## config.mk

```make
export PLATFORM = asap7
export DESIGN_NAME = pwm_deadtime_gen
export DESIGN_NICKNAME = d
export VERILOG_FILES = /design/src/rtl/pwm_dt_pkg.sv /design/src/rtl/pwm_dt_channel.sv /design/src/rtl/pwm_deadtime_gen.sv
export SDC_FILE = /design/constraint.sdc
export NUM_CORES = 1
export LEC_CHECK = 0
export BUFFER_PORTS_ARGS = -buffer_cell BUFx2_ASAP7_75t_R
export CORE_UTILIZATION = 55
export CORNER = BC
export CTS_CLUSTER_DIAMETER = 30
export CTS_CLUSTER_SIZE = 20
export DETAILED_ROUTE_END_ITERATION = 6
export PLACE_DENSITY = 0.8
export RECOVER_POWER = 50
export SLEW_MARGIN = 25
export SYNTH_ARGS = -nofsm -noshare
export SYNTH_HDL_FRONTEND = slang
export SYNTH_SLANG_ARGS = --single-unit
```

## constraint.sdc

```tcl
# times in ps, capacitances in fF
create_clock -name CLK_I -period 497 [get_ports CLK_I]
set_input_delay 74.55 -clock CLK_I [delete_from_list [all_inputs] [get_ports CLK_I]]
set_output_delay 74.55 -clock CLK_I [all_outputs]
set_load 2 [all_outputs]
```

## src/rtl/pwm_dt_pkg.sv

```systemverilog
// +------------------------------------------------------------------+
// | pwm_dt_pkg : shared state encoding and defaults for dead-time gen |
// | Rev 1.0                                                           |
// +------------------------------------------------------------------+
`default_nettype none

package pwm_dt_pkg;

  localparam int DT_W_DEF = 8;

  typedef enum logic [2:0] {
    ST_SAFE  = 3'd0,
    ST_LS_ON = 3'd1,
    ST_DT_R  = 3'd2,
    ST_HS_ON = 3'd3,
    ST_DT_F  = 3'd4
  } ch_state_e;

endpackage

`default_nettype wire

```

## src/rtl/pwm_dt_channel.sv

```systemverilog
// +------------------------------------------------------------------+
// | pwm_dt_channel : one half-bridge FSM with dead-time down-counter  |
// | Rev 1.0                                                           |
// +------------------------------------------------------------------+
`default_nettype none

module pwm_dt_channel
  import pwm_dt_pkg::*;
#(
  parameter int DT_W = DT_W_DEF
) (
  input  logic            clk,
  input  logic            rst,
  input  logic            i_force_safe,
  input  logic            i_pwm,
  input  logic [DT_W-1:0] i_dt_rise,
  input  logic [DT_W-1:0] i_dt_fall,
  output logic            o_hs,
  output logic            o_ls
);

  localparam logic [DT_W-1:0] c_one = DT_W'(1);

  ch_state_e       r_state;
  ch_state_e       w_state_nxt;
  logic [DT_W-1:0] r_cnt;
  logic [DT_W-1:0] w_cnt_nxt;
  logic [DT_W-1:0] w_rise_load;
  logic [DT_W-1:0] w_fall_load;

  // Load value is max(dt,1)-1, so a zero setting still yields one off cycle.
  assign w_rise_load = (i_dt_rise == '0) ? '0 : i_dt_rise - c_one;
  assign w_fall_load = (i_dt_fall == '0) ? '0 : i_dt_fall - c_one;

  always_comb begin
    w_state_nxt = r_state;
    w_cnt_nxt   = r_cnt;
    if (i_force_safe) begin
      w_state_nxt = ST_SAFE;
    end else begin
      case (r_state)
        ST_SAFE, ST_LS_ON: begin
          if (i_pwm) begin
            w_state_nxt = ST_DT_R;
            w_cnt_nxt   = w_rise_load;
          end else begin
            w_state_nxt = ST_LS_ON;
          end
        end
        ST_DT_R: begin
          if (!i_pwm)            w_state_nxt = ST_LS_ON;
          else if (r_cnt == '0)  w_state_nxt = ST_HS_ON;
          else                   w_cnt_nxt   = r_cnt - c_one;
        end
        ST_HS_ON: begin
          if (!i_pwm) begin
            w_state_nxt = ST_DT_F;
            w_cnt_nxt   = w_fall_load;
          end
        end
        ST_DT_F: begin
          if (i_pwm)             w_state_nxt = ST_HS_ON;
          else if (r_cnt == '0)  w_state_nxt = ST_LS_ON;
          else                   w_cnt_nxt   = r_cnt - c_one;
        end
        default: w_state_nxt = ST_SAFE;
      endcase
    end
  end

  // Gate drives are registered from the next state so they never glitch.
  always_ff @(posedge clk or posedge rst) begin
    if (rst) begin
      r_state <= ST_SAFE;
      r_cnt   <= '0;
      o_hs    <= 1'b0;
      o_ls    <= 1'b0;
    end else begin
      r_state <= w_state_nxt;
      r_cnt   <= w_cnt_nxt;
      o_hs    <= (w_state_nxt == ST_HS_ON);
      o_ls    <= (w_state_nxt == ST_LS_ON);
    end
  end

endmodule

`default_nettype wire

```

## src/rtl/pwm_deadtime_gen.sv

```systemverilog
// +------------------------------------------------------------------+
// | pwm_deadtime_gen : complementary gate drives with dead time/fault |
// | Rev 1.0                                                           |
// +------------------------------------------------------------------+
`default_nettype none

module pwm_deadtime_gen
  import pwm_dt_pkg::*;
#(
  parameter int N_CH = 4,
  parameter int DT_W = DT_W_DEF
) (
  input  logic            CLK_I,
  input  logic            RST_I,
  input  logic            i_en,
  input  logic [N_CH-1:0] i_pwm,
  input  logic [DT_W-1:0] i_dt_rise,
  input  logic [DT_W-1:0] i_dt_fall,
  input  logic            i_fault,
  input  logic            i_fault_clr,
  output logic [N_CH-1:0] o_hs,
  output logic [N_CH-1:0] o_ls,
  output logic            o_fault
);

  logic [N_CH-1:0] r_pwm_q;
  logic            r_fault;
  logic            w_force_safe;

  // Channels stay SAFE through the edge that clears the latch and resume after.
  assign w_force_safe = i_fault | r_fault | ~i_en;
  assign o_fault      = r_fault;

  always_ff @(posedge CLK_I or posedge RST_I) begin
    if (RST_I) begin
      r_pwm_q <= '0;
      r_fault <= 1'b0;
    end else begin
      r_pwm_q <= i_pwm;
      if (i_fault)          r_fault <= 1'b1;
      else if (i_fault_clr) r_fault <= 1'b0;
    end
  end

  generate
    for (genvar g = 0; g < N_CH; g++) begin : g_ch
      pwm_dt_channel #(
        .DT_W (DT_W)
      ) u_ch (
        .clk          (CLK_I),
        .rst          (RST_I),
        .i_force_safe (w_force_safe),
        .i_pwm        (r_pwm_q[g]),
        .i_dt_rise    (i_dt_rise),
        .i_dt_fall    (i_dt_fall),
        .o_hs         (o_hs[g]),
        .o_ls         (o_ls[g])
      );
    end
  endgenerate

endmodule

`default_nettype wire

```

==> summary.txt <==
most frequent cells in the layout - DFFASRHQNx1, TIEHIx1, INVx1, BUFx2, AOI21x1
wire per inst - 2.00 um
Mapped Cells - 422
CTS H-tree lvls - 3
max-cap viol count - 0
clock buffer depth - 2
WP data required - 528 ps
I/O Buffers - 33
Post-DRT Antenna Nets - 0
Vias/cell - 7.46
top cells by area, synth - DFFASRHQNx1, AOI21x1, OA21x2, AND2x2, XNOR2x2
leakage - 34.0 nW
Skew-Pair Late Insertion Delay - 44 ps
GRT overflow - 0
Die W - 12.3 um
num rows - 37
Yosys cell types - 44
CP endpoint kind - register
design area - 65.7 um^2
nets@finish - 529
clk_skew - 3.42 ps
DRC viols - 0
CP Buf/Inv Count - 0
FF-to-FF End - g_ch[2].u_ch.r_cnt[2]
Slew Limit Fails - 0
Tcrit/Tclk final - 50.6%
first-pass GRT wire length - 1900 um
setup tns final - 0 ps
Fillers - 563
vias in the first global route - 3951
Final Hold Slack - 26.2 ps
Hold Path Class - in2reg
outcome - finished, final reports clean
Vias - 4347
DR iter-0 viols - 162
fraction of registers with async set/reset - 100%
RSZ-0062 raised after global routing - false
r2r startpoint - g_ch[2].u_ch.r_cnt[0]
Worst Hold End - r_pwm_q[0]
Worst R2R Setup Slack - 246 ps
die height - 12.3 um
Root Driver - BUFx2
setup violation total in the final timing report - 0
area post-placement - 64.0 um^2
Hold Violations, Final - 0
dominant cell type by area after synthesis - DFFASRHQNx1
CP max-delay cell - DFFASRHQNx1
flops & latches, synth - 57
First-pass DRT Iterations - 4
fmax - 3.98 GHz
TritonCTS clock tree - done
hold path start - i_pwm[0]
CP arrival - 283 ps
power per cell area - 7040 nW/um^2
Worst Max-Slew Pin Slew - 213 ps
I/O pin total - 34
post-synthesis cell area - 58.5 um^2
antenna cells - 0
Area Growth Syn to Fin - 12.2%
VDD IR max - 2880 uV
syn_area_per_cell - 0.139 um^2
CP peak stage delay - 64 ps
pin count of the biggest net entering global routing - 35
Core Area - 102 um^2
prevailing post-synth register cell - DFFASRHQNx1
CP Cell Sequence - AND5x2 -> AND3x4 -> AND3x1 -> AOI211x1 -> NAND2x2 -> OA21x2
final WL - 1170 um
CP max FO - 10
CP delay by family, top - simple AND/OR/NAND/NOR gates
layout cell share with drive strength beyond 1 - 32.8%
Seq/Total Area, Yosys - 36.9%
Setup CP Type - reg2reg
post-detail-place hpwl - 884 um
hold depth - 1
Initial Utilization - 57.1%
post-layout minimum cycle time - 251 ps
hold_buf cts - 0
Power Total - 0.000462 W
Die Area - 152 um^2
gr usage total - 9.78%
slew margin rel. - 33.3%
Core Util, Final - 64.1%
top-area cell type share of the netlist area - 36.9%
Syn. warnings - 1
GPL Wtd Cong - 0.569
CTS clk-pin slew, worst paths - 21 ps
post-CTS sizing - 0
setup repair bufs after CTS - 0
Num CTS Buffers - 9
CTS sink count - 57
FF-to-FF path depth - 6
CP startpoint kind - register
## metrics by stage
stage | std cells | worst slack, ps
finish | 583 | 246
global route | 583 | 241
CTS | 583 | 248
detailed placement | 567 | 216
global placement | 567 | 218
floorplan | 478 | 256
## where the power goes
group	total, W	switching [W]	internal, W
registers	0.000214	0.0000415	0.000172
clock network	0.000132	0.0000618	0.0000704
logic	0.000117	0.0000550	0.0000616
total	0.000462	0.000158	0.000304
## synthesized netlist by cell type, types with 6 or more instances
master	n
INVx1	48
OAI21x1	13
OAI22x1	6
AOI21x1	30
OR2x2	6
OA211x2	15
OA21x2	27
XNOR2x2	14
AO32x1	8
NAND2x1	20
AO21x1	16
BUFx2	14
AOI22x1	10
AND2x2	27
NOR2x1	11
XOR2x2	6
AND3x1	24
OR3x1	14
OR4x1	7
DFFASRHQNx1	57
## layout make-up
cell class,count,area [um^2],area share [%]
Inverter,49,2.16,3.29
Tap cell,74,2.16,3.29
Timing Repair Buffer,34,2.48,3.78
Clock inverter,1,0.0729,0.111
Clock buffer,15,1.56,2.38
Multi-Input combinational cell,296,33.1,50.5
Sequential cell,57,21.6,32.9
Tie cell,57,2.49,3.80
## worst max path at each step
stage                     slack (ps)                     to  cells after the start             startpoint
after floorplan                  256  g_ch[2].u_ch.r_cnt[4]                      6           i_dt_fall[4]
after global placement           218  g_ch[0].u_ch.r_cnt[0]                      7           i_dt_fall[2]
after detailed placement         216  g_ch[0].u_ch.r_cnt[0]                      7           i_dt_fall[2]
after CTS                        248  g_ch[2].u_ch.r_cnt[2]                      6  g_ch[2].u_ch.r_cnt[0]
after global routing             241  g_ch[2].u_ch.r_cnt[2]                      6  g_ch[2].u_ch.r_cnt[0]
final                            246  g_ch[2].u_ch.r_cnt[2]                      6  g_ch[2].u_ch.r_cnt[0]
## cell families after synthesis
kind of cell	synth area share (%)
buffers and inverters	6.38
flip-flops	36.9
other	0.0748
XOR/XNOR	5.48
AND/OR/NAND/NOR	23.0
AO/OA/AOI/OAI	28.2
## sequential cells by signal, indices dropped and copies added, names as in the netlist
register           count
g_ch.u_ch.r_cnt       32
g_ch.u_ch.r_state     12
g_ch.u_ch.o_hs         4
g_ch.u_ch.o_ls         4
r_pwm_q                4
o_fault                1
## metal layers
metal  wire (um)  vias to the layer above  track usage [%]
M3           595                      293             19.9
M6             0                        0                0
M2           402                     2386             22.2
M7             0                        -                0
M1             -                     1619                -
M5            45                        0             3.39
M4           122                       49             2.35
(Power assumes the default switching activity.)
